### config.mk
export PLATFORM = ihp-sg13g2
export DESIGN_NAME = mlp_ctrl
export DESIGN_NICKNAME = d
export VERILOG_FILES = /design/src/rtl/mlp_pkg.sv /design/src/rtl/mlp_wrap_cnt.sv /design/src/rtl/mlp_ctrl.sv
export SDC_FILE = /design/constraint.sdc
export NUM_CORES = 1
export LEC_CHECK = 0
export BUFFER_PORTS_ARGS = -buffer_cell sg13g2_buf_2
export CORE_UTILIZATION = 55
export CTS_CLUSTER_DIAMETER = 40
export DETAILED_ROUTE_END_ITERATION = 16
export PLACE_DENSITY = 0.81
export SYNTH_ARGS = -nofsm -noshare
export SYNTH_HDL_FRONTEND = slang
export SYNTH_SLANG_ARGS = --single-unit
### constraint.sdc
create_clock -name clk_i -period 1.47 [get_ports clk_i]
set_input_delay 0.2205 -clock clk_i [delete_from_list [all_inputs] [get_ports clk_i]]
set_output_delay 0.2205 -clock clk_i [all_outputs]
set_load 0.02 [all_outputs]
### src/rtl/mlp_pkg.sv
// Shared types and sizing helpers for the MLP inference controller.
package mlp_pkg;

    localparam int N_DEF      = 16;
    localparam int LAYERS_DEF = 4;

    typedef enum logic [2:0] {
        IDLE   = 3'd0,
        INIT_W = 3'd1,
        MAC    = 3'd2,
        DRAIN  = 3'd3,
        WB     = 3'd4,
        DONE   = 3'd5
    } state_t;

    function automatic int w_aw(input int n, input int layers);
        return $clog2(layers * n * n);
    endfunction

    function automatic int x_aw(input int n);
        return $clog2(n);
    endfunction

    function automatic int l_w(input int layers);
        return $clog2(layers) + 1;
    endfunction

endpackage

### src/rtl/mlp_wrap_cnt.sv
// Up-counter that returns to zero on the cycle it is enabled at MAX.
module mlp_wrap_cnt #(
    parameter int W   = 4,
    parameter int MAX = 15
) (
    input  logic         clk_i,
    input  logic         rst_ni,
    input  logic         clr_i,
    input  logic         en_i,
    output logic [W-1:0] cnt_o,
    output logic         wrap_o
);

    logic [W-1:0] cnt_q;
    logic [W-1:0] cnt_d;

    assign wrap_o = en_i && (cnt_q == W'(MAX));
    assign cnt_o  = cnt_q;

    always_comb begin
        cnt_d = cnt_q;
        if (clr_i) begin
            cnt_d = '0;
        end else if (en_i) begin
            cnt_d = wrap_o ? '0 : cnt_q + W'(1);
        end
    end

    always_ff @(posedge clk_i) begin
        if (!rst_ni) begin
            cnt_q <= '0;
        end else begin
            cnt_q <= cnt_d;
        end
    end

endmodule

### src/rtl/mlp_ctrl.sv
// Sequencer for a weight-stationary MLP: loads the weight image, then walks
// layers/neurons/inputs issuing memory reads, accumulate strobes and write-backs.
module mlp_ctrl
    import mlp_pkg::*;
#(
    parameter int N      = N_DEF,
    parameter int LAYERS = LAYERS_DEF,
    parameter int W_AW   = w_aw(N, LAYERS),
    parameter int X_AW   = x_aw(N)
) (
    input  logic                     clk_i,
    input  logic                     rst_ni,
    input  logic                     start_valid_i,
    output logic                     start_ready_o,
    input  logic                     init_valid_i,
    output logic                     init_ready_o,
    output logic                     result_valid_o,
    input  logic                     result_ready_i,
    output logic                     w_ren_o,
    output logic                     w_wen_o,
    output logic [W_AW-1:0]          w_addr_o,
    output logic                     x_ren_o,
    output logic                     x_wen_o,
    output logic                     x_sel_o,
    output logic [X_AW-1:0]          x_addr_o,
    output logic                     acc_en_o,
    output logic                     acc_clr_o,
    output logic [$clog2(LAYERS):0]  layer_o,
    output logic                     busy_o
);

    localparam int LW = l_w(LAYERS);

    state_t state_q, state_d;
    logic   x_sel_q, x_sel_d;

    logic [W_AW-1:0] i_cnt;
    logic [X_AW-1:0] k_cnt;
    logic [X_AW-1:0] j_cnt;
    logic [LW-1:0]   l_cnt;
    logic i_wrap, k_wrap, j_wrap, l_wrap;
    logic start_acc;

    assign start_acc = (state_q == IDLE) && !init_valid_i && start_valid_i;

    mlp_wrap_cnt #(.W(W_AW), .MAX(LAYERS*N*N-1)) u_i_cnt (
        .clk_i (clk_i),
        .rst_ni(rst_ni),
        .clr_i (1'b0),
        .en_i  ((state_q == INIT_W) && init_valid_i),
        .cnt_o (i_cnt),
        .wrap_o(i_wrap)
    );

    mlp_wrap_cnt #(.W(X_AW), .MAX(N-1)) u_k_cnt (
        .clk_i (clk_i),
        .rst_ni(rst_ni),
        .clr_i (start_acc),
        .en_i  (state_q == MAC),
        .cnt_o (k_cnt),
        .wrap_o(k_wrap)
    );

    mlp_wrap_cnt #(.W(X_AW), .MAX(N-1)) u_j_cnt (
        .clk_i (clk_i),
        .rst_ni(rst_ni),
        .clr_i (start_acc),
        .en_i  (state_q == WB),
        .cnt_o (j_cnt),
        .wrap_o(j_wrap)
    );

    // The last layer wraps l back to 0 on the final write-back.
    mlp_wrap_cnt #(.W(LW), .MAX(LAYERS-1)) u_l_cnt (
        .clk_i (clk_i),
        .rst_ni(rst_ni),
        .clr_i (start_acc),
        .en_i  ((state_q == WB) && j_wrap),
        .cnt_o (l_cnt),
        .wrap_o(l_wrap)
    );

    always_ff @(posedge clk_i) begin
        if (!rst_ni) begin
            state_q <= IDLE;
            x_sel_q <= 1'b0;
        end else begin
            state_q <= state_d;
            x_sel_q <= x_sel_d;
        end
    end

    always_comb begin
        state_d = state_q;
        x_sel_d = x_sel_q;
        unique case (state_q)
            IDLE: begin
                if (init_valid_i) begin
                    state_d = INIT_W;
                end else if (start_valid_i) begin
                    state_d = MAC;
                    x_sel_d = 1'b0;
                end
            end
            INIT_W: if (i_wrap) state_d = IDLE;
            MAC:    if (k_wrap) state_d = DRAIN;
            DRAIN:  state_d = WB;
            WB: begin
                state_d = MAC;
                if (j_wrap) begin
                    x_sel_d = !x_sel_q;
                    if (l_wrap) state_d = DONE;
                end
            end
            DONE:   if (result_ready_i) state_d = IDLE;
            default: state_d = IDLE;
        endcase
    end

    always_comb begin
        start_ready_o  = 1'b0;
        init_ready_o   = 1'b0;
        result_valid_o = 1'b0;
        w_ren_o        = 1'b0;
        w_wen_o        = 1'b0;
        w_addr_o       = '0;
        x_ren_o        = 1'b0;
        x_wen_o        = 1'b0;
        x_addr_o       = '0;
        acc_en_o       = 1'b0;
        acc_clr_o      = 1'b0;
        unique case (state_q)
            IDLE: start_ready_o = rst_ni && !init_valid_i;
            INIT_W: begin
                init_ready_o = 1'b1;
                if (init_valid_i) begin
                    w_wen_o  = 1'b1;
                    w_addr_o = i_cnt;
                end
            end
            MAC: begin
                w_ren_o  = 1'b1;
                x_ren_o  = 1'b1;
                w_addr_o = W_AW'(int'(l_cnt) * N * N + int'(j_cnt) * N + int'(k_cnt));
                x_addr_o = k_cnt;
                // Data for the read issued one cycle earlier arrives now.
                acc_en_o  = (k_cnt != '0);
                acc_clr_o = (k_cnt == X_AW'(1));
            end
            DRAIN: acc_en_o = 1'b1;
            WB: begin
                x_wen_o  = 1'b1;
                x_addr_o = j_cnt;
            end
            DONE: result_valid_o = 1'b1;
            default: ;
        endcase
    end

    assign busy_o  = (state_q != IDLE);
    assign x_sel_o = x_sel_q;
    assign layer_o = ($clog2(LAYERS)+1)'(l_cnt);

endmodule

==> run summary, run 1 <==
Root Driver: buf_2
FP Rows: 18
R2R Path Start: state_q[1]$_SDFFE_PN0P_
Syn Area/Cell: 15.4 µm²
Final Net Count: 251
die area: 10900 µm²
post-synthesis xor/xnor area fraction: 10.9%
Yosys cell types: 30
Worst Reg-to-Reg Cells: 8
Top Ports: 33
final hold slack: 0.189 ns
Simple-Gate Fraction of Synth Area: 27.2%
Sw Pwr: 0.000480 W
PD cells: 530 nW/µm²
Max-slew headroom: 90.3%
post-synth top area share: 46.2%
antenna viol nets, final: 0
max-fanout violation count: 0
fillers: 245
top-count cell post-synth: dfrbpq_1
share of cells above drive strength 1: 21.1%
gp weighted congestion: 0.478
sequential area share after synthesis: 46.2%
sequential power share: 59.1%
Critical Path AT: 1.14 ns
antenna cells: 0
first-pass GRT wire length: 8.60 mm
clock latency on the worst-skew pair: 0.21 ns
Worst Path Required: 1.25 ns
post-route setup TNS: 0 ns
clk sinks: 25
minimum clock period: 1.36 ns
FF+latch count, synth: 25
antenna violations before repair: 0
Gate Count Post-Synth: 172
clock power share: 13.0%
RR Endpoint: u_l_cnt.cnt_o[1]$_SDFFE_PP0P_
clk slew on worst S/H paths: 0.09 ns
Multi-input gate area: 1270 µm²
cell taking the most area after synthesis: dfrbpq_1
register area: 1230 µm²
Top FF cell, synth: dfrbpq_1
compound-gate portion of the synthesized area: 8.60%
post-synthesis mux area share: 0.684%
Netlist Area Pre-Place: 2650 µm²
Period Utilization, post-route: 92.8%
pre-CTS WS: 0.216 ns
fin cells: 247
placed cell count: 231
pin count of the biggest net entering global routing: 9
HP Class: primary input to register
GR Util All Layers: 7.15%
Leak: 102 nW
f_max: 733 MHz
Tapcell Cnt: 0
drt total wl: 5.31 mm
final worst setup slack: 0.105 ns
CTS Buf Count: 5
Gate power share: 28.0%
drt pass-1 iters: 4
htree depth: 2
DRC violations left: 0
Worst Setup EP: x_addr_o[2]
Port Buffers: 32
status: finished, final reports clean
CORE AREA: 4700 µm²
vias in the first global route: 1309
largest family of logic cells by synthesized area: simple AND/OR/NAND/NOR gates
clk_skew: 0.0201 ns
maximum VDD drop: 5.46 mV
Pint: 0.00125 W
Die Y-Extent: 104 µm
critical path endpoint category: primary output
# setup viols final: 0
hold-fix buffers at CTS: 0
worst slew pin tran: 0.243 ns
DPL Wire Length: 4.20 mm
Switching Fraction: 27.7%
Area Overhead vs Synth: 23.3%
CTS Buffer Depth: 2
top post-synthesis cells by count: 25 x dfrbpq_1, 22 x nor2_1, 17 x inv_1
Vias/cell: 5.59
critical path startpoint category: register
critical path class: register to primary output
Die Wd: 104 µm
Fin. Hold Viols: 0
grt ovf: 0
Ys Warns: 1
initial drt markers: 106
Initial Utilization: 56.4%
DR WL/cell: 21.5 µm
CTS tree: done
top post-synthesis cells by area: dfrbpq_1 46%, xnor2_1 6.6%, nor2_1 6.0%
routed via count: 1380
Setup crit start: state_q[1]$_SDFFE_PN0P_
max-slew violations: 0
worst-path maximum fanout: 6
max_cap viols: 0
R2R setup slack: 0.17 ns
## layer usage
layer / up-vias / global-route usage (%) / wire, µm
Metal3: 43 / 9.73 / 2210
Metal1: 709 / - / -
Metal2: 628 / 20.3 / 2920
Metal5: - / 0 / 0
Metal4: 0 / 0 / 184
## worst max-delay path, stage by stage (launching register included)
cell,delay [ns]
dfrbpq_1,0.23
buf_1,0.12
nand2b_2,0.18
nor2_2,0.16
a22oi_1,0.10
inv_1,0.04
buf_2,0.10
## power by group through the flow
stage	combinational, W	sequential, W	clock [W]
4_1_cts	0.000457	0.00102	0.000231
3_3_place_gp	0.000443	0.00104	0
3_5_place_dp	0.000455	0.00104	0
6_report	0.000485	0.00102	0.000225
5_1_grt	0.000533	0.00103	0.000261
2_1_floorplan	0.000347	0.00102	0
## per-stage QoR
step                      area, µm²  utilization, %  total power [W]
after global placement         3130            66.5          0.00148
after floorplan                2830               -          0.00137
after detailed placement       3130            66.5          0.00150
final                          3270            69.6          0.00173
after global routing           3270            69.6          0.00182
after CTS                      3190            67.8          0.00171
## kinds of logic (layout without fill, tap and decap cells)
| family | Yosys count | after routing |
|---|---|---|
| compound gates | 22 | 22 |
| flops | 25 | 25 |
| other cells | 1 | 25 |
| buf+inv | 25 | 76 |
| xor+xnor | 20 | 20 |
| mux | 1 | 1 |
| simple gates | 78 | 78 |
## cell type report
cell class / count / area share [%]
tie cells: 25 / 5.55
flip-flops and latches: 25 / 37.5
clock buffers: 5 / 1.39
multi-input cells: 121 / 38.9
repair buffers: 51 / 13.3
clock inverters: 3 / 0.499
inverters: 17 / 2.83
## placed cells by master, fill, tap and decap left out
master,n
and4_1,1
nor4_1,1
xnor2_1,12
and2_1,5
nor2b_2,1
nand4_1,5
or2_1,2
nand2_2,1
a21oi_1,5
nand2b_1,5
buf_1,16
nand2b_2,2
nor3_1,5
dfrbpq_2,2
nor3_2,2
a22oi_1,12
xor2_1,8
dfrbpq_1,23
nor2_2,1
and3_1,2
tiehi,25
nor2b_1,4
nor2_1,22
inv_1,20
a21o_1,2
o21ai_1,3
mux2_1,1
nand3b_1,1
nor4_2,2
nand2_1,10
buf_2,40
nand3_1,5
and2_2,1
## sequential cells by signal, indices dropped and copies added, names as in the netlist
signal	cells
u_k_cnt.cnt_o	4
u_i_cnt.cnt_o	10
u_l_cnt.cnt_o	3
state_q	3
x_sel_o	1
u_j_cnt.cnt_o	4
## worst min-delay path by stage
| stage | startpoint | endpoint | slack (ns) | cells past startpoint |
|---|---|---|---|---|
| 2_1_floorplan | u_i_cnt.cnt_o[0]$_SDFFE_PN0P_ | u_i_cnt.cnt_o[0]$_SDFFE_PN0P_ | 0.31 | 2 |
| 5_1_grt | rst_ni | u_i_cnt.cnt_o[6]$_SDFFE_PN0P_ | 0.15 | 2 |
| 3_3_place_gp | u_l_cnt.cnt_o[2]$_SDFFE_PP0P_ | u_l_cnt.cnt_o[2]$_SDFFE_PP0P_ | 0.28 | 2 |
| 6_report | rst_ni | u_i_cnt.cnt_o[6]$_SDFFE_PN0P_ | 0.19 | 2 |
| 3_5_place_dp | u_l_cnt.cnt_o[2]$_SDFFE_PP0P_ | u_l_cnt.cnt_o[2]$_SDFFE_PP0P_ | 0.29 | 2 |
| 4_1_cts | rst_ni | u_i_cnt.cnt_o[6]$_SDFFE_PN0P_ | 0.18 | 2 |
## repair_timing
item                                    in CTS  in global routing
endpoints found under the setup margin       0                 14
gates resized for setup                      0                  7
setup buffers                                0                  8
Note: power is estimated with default switching activity, not from simulation.
==> run 2: changes to the inputs <==
Settings changed: PLACE_DENSITY 0.81 to unset, PLACE_DENSITY_LB_ADDON set to 0.2.
==> run summary, run 2 (same netlist as run 1, synthesis figures left out) <==
status: finished, final reports clean (unchanged)
htree depth: 2 (unchanged)
DPL Wire Length: 4.42 mm (was 4.20 mm)
f_max: 731 MHz (was 733 MHz)
drt pass-1 iters: 4 (unchanged)
clk slew on worst S/H paths: 0.07 ns (was 0.09 ns)
Leak: 109 nW (was 102 nW)
Metal4 routed WL: 227 µm (was 184 µm)
max_cap viols: 0 (unchanged)
final worst setup slack: 0.102 ns (was 0.105 ns)
pin count of the biggest net entering global routing: 9 (unchanged)
die area: 10900 µm² (unchanged)
CP most frequent cell: buf_2
Vias/cell: 5.61 (was 5.59)
Initial Utilization: 56.4% (unchanged)
DRC violations left: 0 (unchanged)
Critical Path AT: 1.15 ns (was 1.14 ns)
worst-path maximum fanout: 5 (was 6)
PD cells: 539 nW/µm² (was 530 nW/µm²)
clk sinks: 25 (unchanged)
CP max stage delay: 0.24 ns (was 0.23 ns)
clk_skew: 0.00426 ns (was 0.0201 ns)
antenna cells: 0 (unchanged)
antenna viol nets, final: 0 (unchanged)
Root Driver: buf_2 (unchanged)
Top Ports: 33 (unchanged)
Slowest cell on crit path: dfrbpq_2 (was dfrbpq_1)
drt total wl: 5.55 mm (was 5.31 mm)
antenna violations before repair: 0 (unchanged)
clock latency on the worst-skew pair: 0.21 ns (about the same)
Tapcell Cnt: 0 (unchanged)
CTS Buffer Depth: 2 (unchanged)
flip-flop count of the largest register after layout: 10 (unchanged)
fillers: 230 (was 245)
placed cell count: 231 (unchanged)
critical path endpoint category: primary output (unchanged)
Max-slew headroom: 89.6% (was 90.3%)
maximum VDD drop: 4.48 mV (was 5.46 mV)
CTS Buf Count: 5 (unchanged)
first-pass GRT wire length: 8.88 mm (was 8.60 mm)
max-slew violations: 0 (unchanged)
# setup viols final: 0 (unchanged)
share of cells above drive strength 1: 21.5% (was 21.1%)
DR WL Metal3: 2.22 mm (was 2.21 mm)
routed via count: 1357 (was 1380)
max-fanout violation count: 0 (unchanged)
CTS tree: done (unchanged)
HP Class: primary input to register (unchanged)
GR Util All Layers: 7.48% (was 7.15%)
critical path startpoint category: register (unchanged)
leading cell type in the layout, fill and taps excluded: buf_2 (unchanged)
hold-fix buffers at CTS: 0 (unchanged)
initial drt markers: 127 (was 106)
Die Y-Extent: 104 µm (unchanged)
post-route setup TNS: 0 ns (unchanged)
Die Wd: 104 µm (unchanged)
vias in the first global route: 1359 (was 1309)
FP Rows: 18 (unchanged)
Period Utilization, post-route: 93.0% (was 92.8%)
gp weighted congestion: 0.494 (was 0.478)
CORE AREA: 4700 µm² (unchanged)
Area Overhead vs Synth: 22.0% (was 23.3%)
DRT Metal2 WL: 3.11 mm (was 2.92 mm)
most frequent cells in the layout: 39 x buf_2, 25 x tiehi, 22 x dfrbpq_1, 21 x nor2_1, 20 x inv_1 (was 40 x buf_2, 25 x tiehi, 23 x dfrbpq_1, 22 x nor2_1, 20 x inv_1)
pre-CTS WS: 0.193 ns (was 0.216 ns)
Final Net Count: 246 (was 251)
Worst Path Required: 1.25 ns (about the same)
minimum clock period: 1.37 ns (was 1.36 ns)
R2R setup slack: 0.24 ns (was 0.17 ns)
worst slew pin tran: 0.261 ns (was 0.243 ns)
Fin. Hold Viols: 0 (unchanged)
grt ovf: 0 (unchanged)
critical path class: register to primary output (unchanged)
fin cells: 242 (was 247)
DR WL/cell: 23.0 µm (was 21.5 µm)
Port Buffers: 32 (unchanged)
crit-path cells: buf_2 > nand2b_2 > nor3_1 > nand2b_1 > buf_2 (was buf_1 > nand2b_2 > nor2_2 > a22oi_1 > inv_1 > buf_2)
==> run 2: critical path: cells and delay by family (launching register included) <==
| kind | cells | cell delay (ns) |
|---|---|---|
| and+or+nand+nor | 3 | 0.46 |
| DFF | 1 | 0.24 |
| buffers and inverters | 2 | 0.24 |
==> run 2: path summary, 6_finish.rpt <==
kind                                 startpoint                             to  cells after the start
setup / recovery        state_q[0]$_SDFFE_PN0P_                    w_addr_o[0]                      5
hold / removal                           rst_ni  u_i_cnt.cnt_o[4]$_SDFFE_PN0P_                      2
setup reg to reg        state_q[0]$_SDFFE_PN0P_  u_i_cnt.cnt_o[6]$_SDFFE_PN0P_                      6
hold reg to reg   u_l_cnt.cnt_o[2]$_SDFFE_PP0P_  u_l_cnt.cnt_o[2]$_SDFFE_PP0P_                      2
==> run 2: routing by layer <==
| metal | vias to the layer above | part of all wire [%] | global-route usage (%) |
|---|---|---|---|
| Metal1 | 701 | - | - |
| Metal2 | 599 | 56 | 21.6 |
| Metal3 | 57 | 40 | 9.93 |
| Metal4 | 0 | 4.1 | 0 |
| Metal5 | - | 0 | 0 |
==> run 2: what timing repair did <==
item | in CTS | in global routing
endpoints found under the setup margin | 7 | 18
cloned | 0 | 0
gates resized for setup | 3 | 7
pin swaps | 0 | 1
setup buffers | 0 | 3
==> run 2: power breakdown <==
group          switching (W)  internal [W]  total [W]
registers          0.0000503      0.000984    0.00103
logic               0.000287      0.000202   0.000489
clock network       0.000147     0.0000747   0.000222
total               0.000485       0.00126    0.00175
==> run 2: final cells by class <==
type | count | area (µm²) | share of cell area (%)
inverter | 17 | 92.5 | 2.86
multi-input combinational | 121 | 1270 | 39.1
sequential | 25 | 1230 | 38.0
clock inverter | 3 | 16.3 | 0.505
tie | 25 | 181 | 5.61
timing repair buffer | 46 | 403 | 12.5
clock buffer | 5 | 45.4 | 1.40
==> run 2: per-stage QoR <==
| stage | power (W) | hold slack (ns) | cell area [µm²] | util [%] |
|---|---|---|---|---|
| final | 0.00175 | 0.191 | 3240 | 68.8 |
| after detailed placement | 0.00149 | 0.291 | 3130 | 66.5 |
| after floorplan | 0.00137 | 0.308 | 2830 | - |
| after global routing | 0.00184 | 0.162 | 3240 | 68.8 |
| after global placement | 0.00148 | 0.280 | 3130 | 66.5 |
| after CTS | 0.00171 | 0.185 | 3190 | 67.9 |
==> run 3: changes to the inputs <==
Settings changed: BUFFER_PORTS_ARGS -buffer_cell sg13g2_buf_2 to -buffer_cell sg13g2_buf_1, PLACE_DENSITY set to 0.81, PLACE_DENSITY_LB_ADDON 0.2 to unset.
Clock period 1.47 ns to 1.5 ns, I/O delays scaled along.
==> run summary, run 3 (same netlist as run 1, synthesis figures left out) <==
Gate power share: 26.2% (was 28.0%)
drt total wl: 4.74 mm (was 5.55 mm)
Top Ports: 33 (unchanged)
Fin. Hold Viols: 0 (unchanged)
die area: 10900 µm² (unchanged)
most frequent cells in the layout: 43 x buf_1, 25 x tiehi, 23 x dfrbpq_1, 22 x nor2_1, 20 x inv_1 (was 39 x buf_2, 25 x tiehi, 22 x dfrbpq_1, 21 x nor2_1, 20 x inv_1)
clock power share: 13.0% (was 12.7%)
post-route setup TNS: 0 ns (unchanged)
CTS Buf Count: 5 (unchanged)
Die Wd: 104 µm (unchanged)
unrepaired setup endpoints after global routing: no
Worst Reg-to-Reg Cells: 5 (was 6)
DPL Wire Length: 3.73 mm (was 4.42 mm)
Vias/cell: 5.20 (was 5.61)
minimum clock period: 1.37 ns
clk slew on worst S/H paths: 0.09 ns (was 0.07 ns)
Port Buffers: 32 (unchanged)
final worst setup slack: 0.130 ns (was 0.102 ns)
flip-flop count of the largest register after layout: 10 (unchanged)
leading cell type in the layout, fill and taps excluded: buf_1 (was buf_2)
max-slew violations: 0 (unchanged)
placed cell areas: 3080 µm² (was 3130 µm²)
Max-slew headroom: 88.8% (was 89.6%)
gp weighted congestion: 0.481 (was 0.494)
first-pass GRT wire length: 7.89 mm (was 8.88 mm)
Hold EP: x_sel_o$_SDFFE_PN0P_ (was u_i_cnt.cnt_o[4]$_SDFFE_PN0P_)
vias in the first global route: 1299 (was 1359)
pin count of the biggest net entering global routing: 9 (unchanged)
DRC violations left: 0 (unchanged)
Final Net Count: 245 (was 246)
FP Rows: 18 (unchanged)
CTS Buffer Depth: 2 (unchanged)
GR Util All Layers: 6.56% (was 7.48%)
Tapcell Cnt: 0 (unchanged)
Switching Fraction: 27.5% (was 27.8%)
# setup viols final: 0 (unchanged)
initial drt markers: 72 (was 127)
clk sinks: 25 (unchanged)
Sw Pwr: 0.000457 W (was 0.000485 W)
clock latency on the worst-skew pair: 0.21 ns (about the same)
antenna cells: 0 (unchanged)
Leak: 105 nW (was 109 nW)
antenna violations before repair: 0 (unchanged)
HP Class: primary input to register (unchanged)
max-fanout violation count: 0 (unchanged)
pre-CTS WS: 0.204 ns (was 0.193 ns)
Root Driver: buf_2 (unchanged)
critical path class: register to primary output (unchanged)
CORE AREA: 4700 µm² (unchanged)
Worst Path Required: 1.27 ns (was 1.25 ns)
grt ovf: 0 (unchanged)
critical path endpoint category: primary output (unchanged)
min-delay src: start_valid_i (was rst_ni)
htree depth: 2 (unchanged)
DR WL/cell: 19.7 µm (was 23.0 µm)
Pint: 0.00120 W (was 0.00126 W)
final hold slack: 0.285 ns (was 0.191 ns)
CTS tree: done (unchanged)
share of cells above drive strength 1: 7.05% (was 21.5%)
max_cap viols: 0 (unchanged)
worst-path maximum fanout: 8 (was 5)
routed via count: 1253 (was 1357)
clk_skew: 0.0126 ns (was 0.00426 ns)
RR Endpoint: state_q[1]$_SDFFE_PN0P_ (was u_i_cnt.cnt_o[6]$_SDFFE_PN0P_)
Die Y-Extent: 104 µm (unchanged)
Initial Utilization: 56.4% (unchanged)
worst slew pin tran: 0.282 ns (was 0.261 ns)
R2R Path Start: u_i_cnt.cnt_o[1]$_SDFFE_PN0P_ (was state_q[0]$_SDFFE_PN0P_)
Period Utilization, post-route: 91.4%
hold-critical path depth: 4 (was 2)
f_max: 730 MHz
antenna viol nets, final: 0 (unchanged)
Area Overhead vs Synth: 19.0% (was 22.0%)
status: finished, final reports clean (unchanged)
critical path startpoint category: register (unchanged)
R2R setup slack: 0.31 ns (was 0.24 ns)
PD cells: 526 nW/µm² (was 539 nW/µm²)
maximum VDD drop: 4.67 mV (was 4.48 mV)
sequential power share: 60.9% (was 59.3%)
drt pass-1 iters: 4 (unchanged)
cell area after layout: 3160 µm² (was 3240 µm²)
Critical Path AT: 1.15 ns (about the same)
[run 3: worst max path at each step]
stage | start | endpoint
after floorplan | state_q[1]$_SDFFE_PN0P_ | w_addr_o[8]
after global placement | init_valid_i | w_addr_o[3]
after detailed placement | init_valid_i | state_q[1]$_SDFFE_PN0P_
after CTS | state_q[2]$_SDFFE_PN0P_ | w_addr_o[3]
after global routing | state_q[2]$_SDFFE_PN0P_ | w_addr_o[3]
final | state_q[2]$_SDFFE_PN0P_ | w_addr_o[2]
[run 3: final cells by class]
| class | count | area (µm²) |
|---|---|---|
| Timing Repair Buffer | 45 | 330 |
| Clock inverter | 3 | 16.3 |
| Fill cell | 255 | 1550 |
| Inverter | 17 | 92.5 |
| Sequential cell | 25 | 1230 |
| Clock buffer | 5 | 45.4 |
| Multi-Input combinational cell | 121 | 1260 |
| Tie cell | 25 | 181 |
[run 3: worst max-delay path: stages, from the launching register on]
cell and delay, ns:
dfrbpq_2 0.24, nor2_1 0.12, and2_2 0.19, buf_2 0.15, a22oi_1 0.08, inv_1 0.04, buf_1 0.12
[run 3: what timing repair did]
| item | in CTS | in global routing |
|---|---|---|
| endpoints found under the hold margin | 0 | 0 |
| endpoints found under the setup margin | 0 | 17 |
| setup buffers | 0 | 0 |
| gates resized for setup | 0 | 6 |
| hold buffers | 0 | 0 |
[run 3: metrics by stage]
stage / total power [W] / cells / util (%)
after floorplan: 0.00134 / 196 / -
after global placement: 0.00144 / 233 / 65.5
after detailed placement: 0.00145 / 233 / 65.5
after CTS: 0.00166 / 241 / 66.9
after global routing: 0.00175 / 241 / 67.1
final: 0.00166 / 241 / 67.1
[run 3: power by group through the flow]
| stage | registers (W) | logic, W | clock network (W) |
|---|---|---|---|
| after floorplan | 0.000999 | 0.000340 | 0 |
| after global placement | 0.00102 | 0.000419 | 0 |
| after detailed placement | 0.00102 | 0.000424 | 0 |
| after CTS | 0.00100 | 0.000427 | 0.000226 |
| after global routing | 0.00101 | 0.000482 | 0.000254 |
| final | 0.00101 | 0.000434 | 0.000215 |
[run 3: per-layer routing]
metal / share of wire (%) / wire, µm / track usage, %
Metal5: 0 / 0 / 0
Metal4: 2.3 / 110 / 0
Metal3: 43 / 2060 / 9.76
Metal2: 54 / 2570 / 17.5
